--- config.mk ---
export PLATFORM = asap7
export DESIGN_NAME = te_radio_enable_ctrl
export DESIGN_NICKNAME = d
export VERILOG_FILES = /design/src/rtl/te_radio_pkg.sv /design/src/rtl/te_sync_bit.sv /design/src/rtl/te_radio_enable_ctrl.sv
export SDC_FILE = /design/constraint.sdc
export NUM_CORES = 1
export LEC_CHECK = 0
export BUFFER_PORTS_ARGS = -buffer_cell BUFx3_ASAP7_75t_R
export CORE_UTILIZATION = 45
export CORNER = WC
export DETAILED_ROUTE_END_ITERATION = 6
export GPL_TIMING_DRIVEN = 0
export MAX_ROUTING_LAYER = M5
export PLACE_DENSITY = 0.72
export REMOVE_ABC_BUFFERS = 1
export SYNTH_ARGS = -nofsm -noshare
export SYNTH_HDL_FRONTEND = slang
export SYNTH_SLANG_ARGS = --single-unit
--- constraint.sdc ---
# times in ps, capacitances in fF
create_clock -name ck -period 496 [get_ports ck]
set_input_delay 24.8 -clock ck [delete_from_list [all_inputs] [get_ports ck]]
set_output_delay 24.8 -clock ck [all_outputs]
set_load 0.5 [all_outputs]
--- src/rtl/te_radio_pkg.sv ---
// Shared types and default timing constants for the timing-engine radio-enable handshake.
//   te_radio_state_e  : handshake controller state encoding
//   *Default          : default values for the controller timing parameters
package te_radio_pkg;

  typedef enum logic [2:0] {
    StIdle,
    StSettle,
    StWaitAck,
    StActive,
    StWaitDrop,
    StError
  } te_radio_state_e;

  localparam int unsigned SettleCycDefault  = 4;
  localparam int unsigned AckTimeoutDefault = 8;
  localparam int unsigned SyncStagesDefault = 2;

endpackage

--- src/rtl/te_sync_bit.sv ---
// N-flop single-bit synchroniser with asynchronous active-low reset to 0.
//   clk_i  : destination-domain clock
//   rst_ni : asynchronous active-low reset
//   d_i    : asynchronous input bit
//   q_o    : synchronised output (Stages cycles of latency)
module te_sync_bit #(
  parameter int unsigned Stages = 2
) (
  input  logic clk_i,
  input  logic rst_ni,
  input  logic d_i,
  output logic q_o
);

  logic [Stages-1:0] sync_q;
  logic [Stages-1:0] sync_d;

  always_comb begin
    sync_d = {sync_q[Stages-2:0], d_i};
  end

  always_ff @(posedge clk_i or negedge rst_ni) begin
    if (!rst_ni) begin
      sync_q <= '0;
    end else begin
      sync_q <= sync_d;
    end
  end

  assign q_o = sync_q[Stages-1];

endmodule

--- src/rtl/te_radio_enable_ctrl.sv ---
// Timing-engine side of the radio-enable handshake. Opens one timed radio-on window per
// accepted start: settle, raise the request, wait for the synchronised feedback, hold for the
// programmed length, drop the request and wait for the feedback to fall.
//   ck / arst_n          : clock, asynchronous active-low reset
//   isolateM1M2          : isolation active, request must be released
//   start_i / stop_i     : open a window / terminate the active window early
//   on_cycles_i          : window length, sampled at an accepted start
//   radioEnable_i        : M2's registered radioEnable (asynchronous to this logic)
//   radioEnableSynced_o  : enable request toward M2
//   busy_o / active_o    : not idle / in the on-window
//   done_o               : one-cycle pulse on window completion
//   err_o / err_clr_i    : sticky handshake error and its clear
module te_radio_enable_ctrl
  import te_radio_pkg::*;
#(
  parameter int unsigned CNT_W       = 16,
  parameter int unsigned SETTLE_CYC  = SettleCycDefault,
  parameter int unsigned ACK_TIMEOUT = AckTimeoutDefault,
  parameter int unsigned SYNC_STAGES = SyncStagesDefault
) (
  input  logic             ck,
  input  logic             arst_n,
  input  logic             isolateM1M2,
  input  logic             start_i,
  input  logic             stop_i,
  input  logic [CNT_W-1:0] on_cycles_i,
  input  logic             radioEnable_i,
  output logic             radioEnableSynced_o,
  output logic             busy_o,
  output logic             active_o,
  output logic             done_o,
  output logic             err_o,
  input  logic             err_clr_i
);

  localparam int unsigned SetW = $clog2(SETTLE_CYC + 1);
  localparam int unsigned ToW  = $clog2(ACK_TIMEOUT + 1);

  localparam logic [SetW-1:0]  SettleLast = SetW'(SETTLE_CYC - 1);
  localparam logic [ToW-1:0]   ToLast     = ToW'(ACK_TIMEOUT - 1);
  localparam logic [CNT_W-1:0] WinOne     = CNT_W'(1);

  te_radio_state_e  state_q, state_d;
  logic [SetW-1:0]  settle_q, settle_d;
  logic [ToW-1:0]   to_q, to_d;
  logic [CNT_W-1:0] win_q, win_d;
  logic [CNT_W-1:0] len_q, len_d;
  logic             req_q, req_d;
  logic             busy_q, busy_d;
  logic             active_q, active_d;
  logic             done_q, done_d;
  logic             err_q, err_d;
  logic             fb;
  logic             start_ok;

  te_sync_bit #(
    .Stages (SYNC_STAGES)
  ) u_fb_sync (
    .clk_i  (ck),
    .rst_ni (arst_n),
    .d_i    (radioEnable_i),
    .q_o    (fb)
  );

  assign start_ok = (state_q == StIdle) && start_i && !isolateM1M2 && !err_q;

  // State and registered outputs.
  always_ff @(posedge ck or negedge arst_n) begin
    if (!arst_n) begin
      state_q  <= StIdle;
      settle_q <= '0;
      to_q     <= '0;
      win_q    <= '0;
      len_q    <= '0;
      req_q    <= 1'b0;
      busy_q   <= 1'b0;
      active_q <= 1'b0;
      done_q   <= 1'b0;
      err_q    <= 1'b0;
    end else begin
      state_q  <= state_d;
      settle_q <= settle_d;
      to_q     <= to_d;
      win_q    <= win_d;
      len_q    <= len_d;
      req_q    <= req_d;
      busy_q   <= busy_d;
      active_q <= active_d;
      done_q   <= done_d;
      err_q    <= err_d;
    end
  end

  // Next-state and counters. Counters only step while below their terminal value.
  always_comb begin
    state_d  = state_q;
    settle_d = settle_q;
    to_d     = to_q;
    win_d    = win_q;
    len_d    = len_q;
    unique case (state_q)
      StIdle: begin
        settle_d = '0;
        to_d     = '0;
        if (start_ok && (on_cycles_i != '0)) begin
          len_d   = on_cycles_i;
          state_d = StSettle;
        end
      end
      StSettle: begin
        if (isolateM1M2) begin
          to_d    = '0;
          state_d = StWaitDrop;
        end else if (settle_q >= SettleLast) begin
          to_d    = '0;
          state_d = StWaitAck;
        end else begin
          settle_d = settle_q + SetW'(1);
        end
      end
      StWaitAck: begin
        // Isolation beats both the acknowledge and the timeout: release without error.
        if (isolateM1M2) begin
          to_d    = '0;
          state_d = StWaitDrop;
        end else if (fb) begin
          win_d   = len_q;
          state_d = StActive;
        end else if (to_q >= ToLast) begin
          state_d = StError;
        end else begin
          to_d = to_q + ToW'(1);
        end
      end
      StActive: begin
        // Exit on the count's last cycle so the window lasts exactly on_cycles_i cycles;
        // a coincident stop_i yields the same single exit.
        if (isolateM1M2 || stop_i || (win_q <= WinOne)) begin
          to_d    = '0;
          state_d = StWaitDrop;
        end else begin
          win_d = win_q - WinOne;
        end
      end
      StWaitDrop: begin
        if (!fb) begin
          state_d = StIdle;
        end else if (to_q >= ToLast) begin
          state_d = StError;
        end else begin
          to_d = to_q + ToW'(1);
        end
      end
      StError: begin
        if (err_clr_i && !fb) begin
          state_d = StIdle;
        end
      end
      default: state_d = StIdle;
    endcase
  end

  // Output next values, derived from the state being entered so every output is a flop.
  always_comb begin
    req_d    = (state_d == StWaitAck) || (state_d == StActive);
    busy_d   = (state_d != StIdle);
    active_d = (state_d == StActive);
    err_d    = (state_d == StError);
    done_d   = ((state_q == StWaitDrop) && (state_d == StIdle)) ||
               (start_ok && (on_cycles_i == '0));
  end

  assign radioEnableSynced_o = req_q;
  assign busy_o              = busy_q;
  assign active_o            = active_q;
  assign done_o              = done_q;
  assign err_o               = err_q;

endmodule

### Yosys cells after proc, flatten, opt, wreduce, memory -nomap -nowiden

Index checks and enable logic that the tools add are counted.

| word-level totals | value |
|---|---|
| bits in registers | 49 |
| word-level logic and storage cells | 85 |

| cells by class | value |
|---|---|
| $add $sub $neg | 3 |
| $lt $le $gt $ge | 3 |
| eq/ne operators | 17 |
| mux-type cells | 25 |
| reduce and logical (&&, ||, !) cells | 26 |

Operators by type and width:

| cell | count |
|---|---|
| $mux W16 | 3 |
| $mux W3 | 11 |
| $pmux W16 S2 | 1 |
| $mux W4 | 7 |
| $pmux W4 S5 | 1 |
| $pmux W3 S6 | 1 |
| $le A16 B1 Y1 const B | 1 |
| $logic_not A16 Y1 | 1 |
| $reduce_bool A16 Y1 | 1 |
| $sub A16 B1 Y16 const B | 1 |
| $eq A3 B2 Y1 const B | 4 |
| $ne A2 B2 Y1 const B | 5 |
| $eq A3 B3 Y1 const B | 3 |
| $logic_and A1 B1 Y1 | 7 |
| $logic_not A3 Y1 | 2 |
| $ne A3 B3 Y1 const B | 2 |
| $pmux W3 S2 | 1 |
| $reduce_and A5 Y1 | 1 |
| $reduce_bool A5 Y1 | 1 |
| $add A4 B1 Y4 const B | 1 |
| $ge A4 B3 Y1 const B | 1 |
| $logic_or A1 B1 Y1 | 4 |
| $ne A2 B1 Y1 const B | 2 |
| $reduce_and A4 Y1 | 1 |
| other kinds (8) | 11 |

### Longest topological paths before layout

Gate-level depths: netlist of the first run.

| logic depth | value |
|---|---|
| word-level depth | 10 |
| gate-level depth with buffers | 8 |
| gate-level depth less buffers | 6 |

### By module

From an unflattened synthesis of the first run, not the netlist that was laid out.

| second synthesis, totals | value |
|---|---|
| cells, all modules | 272 |
| area total of the unflattened synthesis | 39.658 µm² |

Modules (own cells, without submodules):

| module | instances | cells an instance | area an instance (µm²) |
|---|---|---|---|
| te_radio_enable_ctrl | 1 | 267 | 38.710 |
| te_sync_bit | 1 | 5 | 0.948 |

### Worst setup path after synthesis of the first run

No wires, ideal clock.

| timing path | value |
|---|---|
| kind | register to register |
| start point | reg win_q[2] |
| end point | reg to_q[1] |
| arrival time | 438.4 ps |
| required time | 462.7 ps |
| setup slack | 24.3 ps |
| stages on the path, launching flop included | 8 |
| buffers on the path | 2 |
| period minus slack after synthesis | 471.7 ps |
| cell sequence | DFFASRHQNx1 AND4x1 AND5x1 OR2x2 BUFx2 AND4x1 OA211x2 BUFx2 |

| between the ends | value |
|---|---|
| cells in the longest elaborated chain, start to end | 4 |

Ends and longest elaborated chain:

| item | RTL line | text |
|---|---|---|
| from (decl) | te_radio_enable_ctrl.sv:46 | `logic [CNT_W-1:0] win_q, win_d;` |
| from (signal assigned) | te_radio_enable_ctrl.sv:84 | `win_q <= win_d;` |
| $le A16 B1 Y1 | te_radio_enable_ctrl.sv:138 | `if (isolateM1M2 \|\| stop_i \|\| (win_q <= WinOne)) begin` |
| $logic_or A1 B1 Y1 | te_radio_enable_ctrl.sv:138 |  |
| $ne A2 B2 Y1 (no line) | - |  |
| $reduce_and A5 Y1 (no line) | - |  |
| to (signal assigned) | te_radio_enable_ctrl.sv:83 | `to_q <= to_d;` |
| to (decl) | te_radio_enable_ctrl.sv:45 | `logic [ToW-1:0] to_q, to_d;` |

Every way passes these cells.
A chain may end at the register's enable or synchronous reset.

### Final worst setup path of the first run

| timing path | value |
|---|---|
| start point | reg win_q[3] |
| end point | reg win_q[6] |

| between the ends | value |
|---|---|
| cells in the longest elaborated chain, start to end | 4 |

Ends and longest elaborated chain:

| item | RTL line |
|---|---|
| $le A16 B1 Y1 | te_radio_enable_ctrl.sv:138 |
| $logic_or A1 B1 Y1 | te_radio_enable_ctrl.sv:138 |
| $ne A2 B2 Y1 (no line) | - |
| $reduce_and A4 Y1 (no line) | - |

Several ways; a longest one is shown, not always the timed one. The select of a mux whose other input is x is not followed.

==> results of run 1 <==
[cell usage after synthesis, types with 7 or more instances]
cell type,instances
OAI22x1,7
OR3x1,9
AND2x2,16
AND3x1,11
AO21x1,22
BUFx2,19
NAND2x1,22
OA21x2,23
DFFASRHQNx1,48
INVx1,33
AND4x1,9
AOI21x1,7
AO32x1,12
[cell families after synthesis]
kind of cell           synth area share
buffers and inverters            0.0906
and+or+nand+nor                   0.202
AOI/OAI and AO/OA                 0.259
DFF                               0.447
other                           0.00107
[metal layers]
| metal | up-vias | track usage | share of wire |
|---|---|---|---|
| M1 | 1190 | - | - |
| M2 | 1756 | 0.176 | 0.37 |
| M3 | 197 | 0.168 | 0.52 |
| M4 | 17 | 0.0143 | 0.090 |
| M5 | 0 | 0.0195 | 0.022 |
| M6 | 0 | - | 0 |
| M7 | - | - | 0 |
[registers in the layout, indices dropped and copies added (netlist names)]
name,count
len_q,16
win_q,16
to_q,4
settle_q,3
state_q,2
u_fb_sync.sync_q,2
active_o,1
busy_o,1
done_o,1
err_o,1
radioEnableSynced_o,1
[worst min path at each step]
stage / start / slack [ps] / endpoint / cells after the start
after floorplan: arst_n / -3 / active_o / 0
after global placement: radioEnable_i / 30 / u_fb_sync.sync_q[0] / 1
after detailed placement: radioEnable_i / 30 / u_fb_sync.sync_q[0] / 1
after CTS: radioEnable_i / 3 / u_fb_sync.sync_q[0] / 4
after global routing: on_cycles_i[2] / 0.1 / len_q[2] / 4
final: arst_n / 0.9 / win_q[15] / 4
[worst register-to-register path: stages, from the launching register on]
cell and delay [ps]:
DFFASRHQNx1 111, AND4x1 70, AND5x1 87, OR2x2 70, AND2x2 62, INVx3 32
AOI22x1 27
[per-stage QoR]
stage	cell area [µm²]	setup TNS, ps	util	hold slack, ps
CTS	49.3	0	0.568	2.74
global placement	45.0	-600	0.519	29.6
detailed placement	45.3	-325	0.523	29.7
finish	49.7	0	0.573	0.918
floorplan	40.7	-5.37	-	-3.45
global route	49.7	-20.9	0.573	0.127
[layout make-up]
| class | count | area (µm²) |
|---|---|---|
| clock buffer | 6 | 0.569 |
| multi-input combinational | 182 | 19.1 |
| sequential | 48 | 18.2 |
| tap | 68 | 1.98 |
| fill | 440 | 37.0 |
| inverter | 36 | 1.63 |
| tie | 48 | 2.10 |
| clock inverter | 2 | 0.160 |
| timing repair buffer | 72 | 6.01 |
[power by group]
group          leakage [nW]  internal [mW]  switching (mW)
Combinational           384         0.0742          0.0647
Sequential              113          0.119          0.0207
Clock                  11.4         0.0165          0.0300
[timing repair]
item / CTS / global route
setup endpoints to repair: 22 / 10
hold buffers: 32 / 1
setup buffers: 8 / 2
hold endpoints to repair: 65 / 1
gates cloned: 1 / 0
==> flow_summary.toml, run 1 <==
[run_status]
outcome = "finished clean"

[floorplanning]
die-area_um2 = 132
io_pins = 28
core-area_um2 = 86.8
fp-row-count = 34
start_util = 0.469
chipWidth_um = 11.5
die_height_um = 11.5

[sta]
skew_ps = 12.5
fin_crit_ps = 493
finalSetupViolations = 0
rsz0062_at_grt = "true"
hold_viol_final = 0
layout_setup_ws_ps = 2.68
worst_slew_pin_slew_ps = 201
slew_violations = 0
fin_crit_sh = 0.995
fmax_mhz = 2030
max_slew_margin = 0.370

[logic_synthesis]
synth_area_leader_cell = "DFFASRHQNx1"
synth_top_cell_area_share = 0.447
ys_seq_area_frac = 0.447
ys.warnings.count = 1
async_reset_ff_frac = 1.00
synthTopCellsByArea = "DFFASRHQNx1 45%, OA21x2 5.8%, AO21x1 4.7%"
syn_avg_cell_area_um2 = 0.139
synth-seq-cells = 48
synth_area_um2 = 40.7
synth_cells = 292
synth_ff_type = "DFFASRHQNx1"
yosysUniqueCellTypes = 33

[worst_setup_path]
crit_chain = "AND4x1, AND5x1, OR2x2, AND2x2, INVx3, AOI22x1"
critPathCapture = "win_q[6]"
r2r_cells = 6
rrSetupSlack_ps = 3
path_depth = 6
critPathLaunchType = "flip-flop"
timing.rr.start = "win_q[3]"
critPathKind = "reg2reg"
cpLargestDelayFamily = "simple AND/OR/NAND/NOR gates"
cp_max_fo = 12
cp-end-kind = "flip-flop"
critPathRequiredTime_ps = 550
slowest_delay_ps = 111
cp.buffers_inverters = 1
critPathLaunch = "win_q[3]"
r2r-end = "win_q[6]"
cp_data_arrival_time_ps = 547
slowest_stage = "DFFASRHQNx1"

[route]
wirelength_um = 834
viasPerCell = 6.84
routedWlPerCell_um = 1.81
drt_iter0_markers = 58
antenna_left = 0
wl_m4_um = 75
drt-m2-wl_um = 305
wl_m3_um = 434
firstDrtPassIters = 3
drc = 0
num_vias = 3160

[clock_tree]
cts.clk_slew.worst_paths_ps = 75
htreeDepth = 2
cts_root_buf = "BUFx2"
cts_sinks = 48
clock_latency_ps = 88
cts_tree = "built"
cts_buffer_depth = 2
cts_inserted_buffers = 5

[layout]
instances_no_fill = 462
area_growth_pct = 22.1
drive_gt1_frac = 0.348
nNetsFinal = 416
layout_common_cells = "48 x DFFASRHQNx1, 48 x TIEHIx1, 45 x BUFx2"
n_antenna_cell = 0

[flow_run]
maxCapViolCount = 0

[pwr]
max-vdd-ir-drop_mv = 1.80
leakagePower_nw = 508
p_per_area_nw_per_um2 = 6550
power_uw = 326

[worst_hold_path]
hp-class = "in2async"

[placed_design]
dp_hpwl_um = 571
routabilityCongestion = 0.605
port_buffers = 27
place_ws_ps = -26.8
dp.cells = 410

[grt]
grt_overflow_total = 0
grt_max_degree = 49
grt_pass1_vias = 2869
grt_usage = 0.101
grt_pass1_wl_mm = 1.37
Power figures use the tool's default switching activity.
==> run 2, diff against run 1 <==
--- a/config.mk
+++ b/config.mk
@@ -12,7 +12,6 @@
 export GPL_TIMING_DRIVEN = 0
 export MAX_ROUTING_LAYER = M5
 export PLACE_DENSITY = 0.72
-export REMOVE_ABC_BUFFERS = 1
 export SYNTH_ARGS = -nofsm -noshare
 export SYNTH_HDL_FRONTEND = slang
 export SYNTH_SLANG_ARGS = --single-unit
==> flow_summary.toml, run 2 (synthesis gave the netlist of run 1 again) <==
[run_status]
outcome = "finished clean"

[layout]
nFillCells = 467
area_growth_pct = 27.3
instances_no_fill = 490
nNetsFinal = 444
drive_gt1_frac = 0.398
layout_common_cells = "67 x BUFx2, 48 x DFFASRHQNx1, 48 x TIEHIx1"
n_antenna_cell = 0
final_area_um2 = 51.8
multiInputGateArea_um2 = 19.0
reg_top3 = "len_q (16), win_q (16), to_q (4)"
final_common_cell = "BUFx2"
regArea_um2 = 18.2

[sta]
finalSetupViolations = 0
fin_crit_ps = 477
skew_ps = 12.7
slew_violations = 0
worst_slew_pin_slew_ps = 123
fmax_mhz = 2100
max_slew_margin = 0.616
hold_viol_final = 0
rsz0062_at_grt = "false"
layout_setup_ws_ps = 18.8
holdWs_ps = 6.32
fin_crit_sh = 0.962

[route]
drt_iter0_markers = 44
antenna_left = 0
num_vias = 3287
firstDrtPassIters = 4
viasPerCell = 6.71
routedWlPerCell_um = 1.73
drc = 0
wirelength_um = 847

[floorplanning]
core-area_um2 = 86.8
die_height_um = 11.5
io_pins = 28
chipWidth_um = 11.5
die-area_um2 = 132
fp-row-count = 34
start_util = 0.469

[worst_setup_path]
critPathRequiredTime_ps = 555
cp_max_fo = 8
cp_data_arrival_time_ps = 536
critPathKind = "reg2reg"
cp-end-kind = "flip-flop"
critPathLaunchType = "flip-flop"

[clock_tree]
cts_sinks = 48
cts_inserted_buffers = 5
cts_root_buf = "BUFx2"
cts.clk_slew.worst_paths_ps = 77
cts_tree = "built"
cts_buffer_depth = 2
htreeDepth = 2
clock_latency_ps = 89

[grt]
grt_pass1_wl_mm = 1.36
grt_usage = 0.101
grt_max_degree = 49
grt_overflow_total = 0
grt_pass1_vias = 2842

[flow_run]
maxCapViolCount = 0

[pwr]
power_uw = 336
max-vdd-ir-drop_mv = 2.00
leakagePower_nw = 558
p_per_area_nw_per_um2 = 6490

[placed_design]
port_buffers = 27
dp_hpwl_um = 588
dp.cells = 434
dpl-instance-area_um2 = 47.1
place_ws_ps = -11.5
routabilityCongestion = 0.652

[worst_hold_path]
hp-class = "in2reg"
==> run 2: per-layer routing <==
layer,track usage,wire [µm],up-vias
M7,-,0,-
M1,-,-,1244
M3,0.152,422,195
M4,0.0167,67,16
M5,0.0179,21,0
M6,-,0,0
M2,0.191,336,1832
==> run 2: metrics by stage <==
stage,setup TNS (ps),util
after floorplan,0,-
after global placement,-26.3,0.543
after detailed placement,-21.4,0.543
after CTS,0,0.587
after global routing,0,0.597
final,0,0.597
==> run 2: final cells by class <==
cell class	count	share of cell area
Clock inverter	2	0.00422
Buffer	26	0.0414
Tie cell	48	0.0405
Sequential cell	48	0.351
Tap cell	68	0.0383
Multi-Input combinational cell	181	0.367
Clock buffer	6	0.0110
Inverter	36	0.0315
Timing Repair Buffer	75	0.115
==> run 2: worst paths after layout <==
path / cells after the start / end / from / slack, ps
max: 8 / win_q[15] / state_q[2] / 19
min: 4 / len_q[1] / on_cycles_i[1] / 6
max reg2reg: 8 / win_q[15] / state_q[2] / 19
min reg2reg: 1 / u_fb_sync.sync_q[1] / u_fb_sync.sync_q[0] / 68
max in group asynchronous: 5 / state_q[2] / arst_n / 420
min in group asynchronous: 5 / len_q[11] / arst_n / 19
==> run 2: power by group <==
part	internal (mW)	switching [mW]	total, mW
registers	0.119	0.0214	0.141
logic	0.0810	0.0657	0.147
clock network	0.0173	0.0309	0.0482
==> run 2: timing repair <==
| action | 4_1_cts | 5_1_grt |
|---|---|---|
| hold endpoints to repair | 65 | 7 |
| setup buffers | 4 | 2 |
| hold buffers | 35 | 7 |
| setup endpoints to repair | 10 | 11 |
| pin swaps | 0 | 1 |
==> run 2: worst max-delay path, cell delays in order, from the launching register on <==
cell and delay, ps:
DFFASRHQNx1 109, BUFx2 37, AND2x2 42, AND5x1 78, OA21x2 58, OR4x1 36, BUFx6f 28, AO32x1 35
BUFx3 25
==> run 3, diff against run 2 <==
--- a/config.mk
+++ b/config.mk
@@ -11,7 +11,6 @@
 export DETAILED_ROUTE_END_ITERATION = 6
 export GPL_TIMING_DRIVEN = 0
 export MAX_ROUTING_LAYER = M5
-export PLACE_DENSITY = 0.72
 export SYNTH_ARGS = -nofsm -noshare
 export SYNTH_HDL_FRONTEND = slang
 export SYNTH_SLANG_ARGS = --single-unit
==> flow_summary.toml, run 3 (synthesis gave the netlist of run 1 again) <==
[run_status]
outcome = "finished clean"

[pwr]
pwr-share-clk = 0.129
p_comb_frac = 0.450
power_frac_seq = 0.421
p_sw_frac = 0.359
p_int_uw = 213
switching_power_uw = 120
power_uw = 334
leakagePower_nw = 574
p_per_area_nw_per_um2 = 6370
max-vdd-ir-drop_mv = 1.75

[worst_setup_path]
cp_data_arrival_time_ps = 544
cp_max_fo = 10
r2r-end = "win_q[4]"
rrSetupSlack_ps = 17
critPathKind = "reg2reg"
cp.buffers_inverters = 4
cpLargestDelayFamily = "simple AND/OR/NAND/NOR gates"
cp-end-kind = "flip-flop"
critPathLaunchType = "flip-flop"
r2r_cells = 8
critPathRequiredTime_ps = 561
slowest_stage = "DFFASRHQNx1"
crit_chain = "BUFx6f, INVx2, OR5x1, OR2x2, AND2x2, INVx3, AO32x1, BUFx2"
timing.rr.start = "state_q[2]"
slowest_delay_ps = 109

[clock_tree]
cts.clk_slew.worst_paths_ps = 73
cts_sinks = 48
cts_buffer_depth = 2
cts_tree = "built"
htreeDepth = 2
clock_latency_ps = 88
cts_root_buf = "BUFx2"
cts_inserted_buffers = 5

[route]
num_vias = 3211
drc = 0
firstDrtPassIters = 4
wirelength_um = 910
drt_iter0_markers = 107
routedWlPerCell_um = 1.82
antenna_left = 0
viasPerCell = 6.42

[worst_hold_path]
hp-class = "in2reg"
worstHoldStart = "on_cycles_i[0]"
whs_endpoint = "len_q[0]"
min_path_cells = 4

[grt]
grt_pass1_wl_mm = 1.44
grt_overflow_total = 0
grt_max_degree = 49
grt_pass1_vias = 2898
grt_usage = 0.109

[sta]
max_slew_margin = 0.692
setup_tns_ps = 0
fin_crit_sh = 0.966
fin_crit_ps = 479
skew_ps = 11.2
finalSetupViolations = 0
holdWs_ps = 6.31
fmax_mhz = 2090
hold_viol_final = 0
rsz0062_at_grt = "false"
slew_violations = 0
worst_slew_pin_slew_ps = 98.4

[layout]
final_common_cell = "BUFx2"
nNetsFinal = 454
layout_common_cells = "77 x BUFx2, 48 x DFFASRHQNx1, 48 x TIEHIx1"
n_antenna_cell = 0
drive_gt1_frac = 0.412
area_growth_pct = 28.8
reg_top3 = "len_q (16), win_q (16), to_q (4)"
instances_no_fill = 500

[placed_design]
routabilityCongestion = 0.628
dp.cells = 434
dp_hpwl_um = 626
port_buffers = 27

[floorplanning]
die_height_um = 11.5
fp-row-count = 34
io_pins = 28
chipWidth_um = 11.5
core-area_um2 = 86.8
die-area_um2 = 132
start_util = 0.469

[flow_run]
maxCapViolCount = 0
-- run 3: changes by cell type in the layout (fill, tap and decap cells not counted) --
cell	delta
BUFx10	-1
BUFx2	+10
BUFx6f	-1
BUFx8	+1
INVx3	+1
INVx4	+1
INVx5	-1
-- run 3: routing by layer --
layer | up-vias | routed length, µm | GRT usage
M5 | 0 | 14 | 0.0151
M6 | 0 | 0 | -
M1 | 1264 | - | -
M7 | - | 0 | -
M4 | 13 | 70 | 0.0182
M3 | 164 | 444 | 0.164
M2 | 1770 | 381 | 0.211
-- run 3: timing repair --
item                                    CTS  global route
hold endpoints to repair                 65             5
pin swaps                                 1             1
endpoints found under the setup margin   10             9
gates cloned                              0             0
hold buffers                             39             5
setup buffers                             5             9
-- run 3: area by class of cell --
class | instances | area [µm²]
inverter | 36 | 1.63
multi-input combinational | 181 | 19.0
fill | 492 | 34.3
tap | 68 | 1.98
tie | 48 | 2.10
sequential | 48 | 18.2
clock inverter | 3 | 0.277
clock buffer | 5 | 0.365
timing repair buffer | 85 | 6.74
buffer | 26 | 2.13
-- run 3: worst register-to-register path, delay by kind of cell, from the launching register on --
kind	cells	stage delay, ps
buffers and inverters	4	125
DFF	1	109
and+or+nand+nor	3	179
AOI/OAI and AO/OA	1	43
-- run 3: how the worst max path moves through the flow --
stage	startpoint	end	slack (ps)	depth (start not counted)
CTS	state_q[2]	win_q[4]	3	8
global placement	win_q[2]	to_q[1]	-15	7
floorplan	win_q[2]	to_q[1]	24	7
detailed placement	win_q[2]	to_q[1]	-15	7
global route	state_q[2]	win_q[5]	5	9
finish	state_q[2]	win_q[4]	17	8
-- run 3: through the flow --
step | util | setup slack, ps | cell area (µm²)
finish | 0.604 | 17.1 | 52.4
global route | 0.604 | 4.92 | 52.4
CTS | 0.589 | 2.81 | 51.1
detailed placement | 0.543 | -15.0 | 47.1
global placement | 0.543 | -15.4 | 47.1
floorplan | - | 24.3 | 42.7
-- run 3: power by group through the flow --
| stage | logic, mW | clock network (mW) | registers, mW |
|---|---|---|---|
| floorplan | 0.115 | 0 | 0.140 |
| global placement | 0.134 | 0 | 0.145 |
| detailed placement | 0.135 | 0 | 0.146 |
| CTS | 0.145 | 0.0438 | 0.141 |
| global route | 0.158 | 0.0457 | 0.143 |
| finish | 0.150 | 0.0429 | 0.141 |
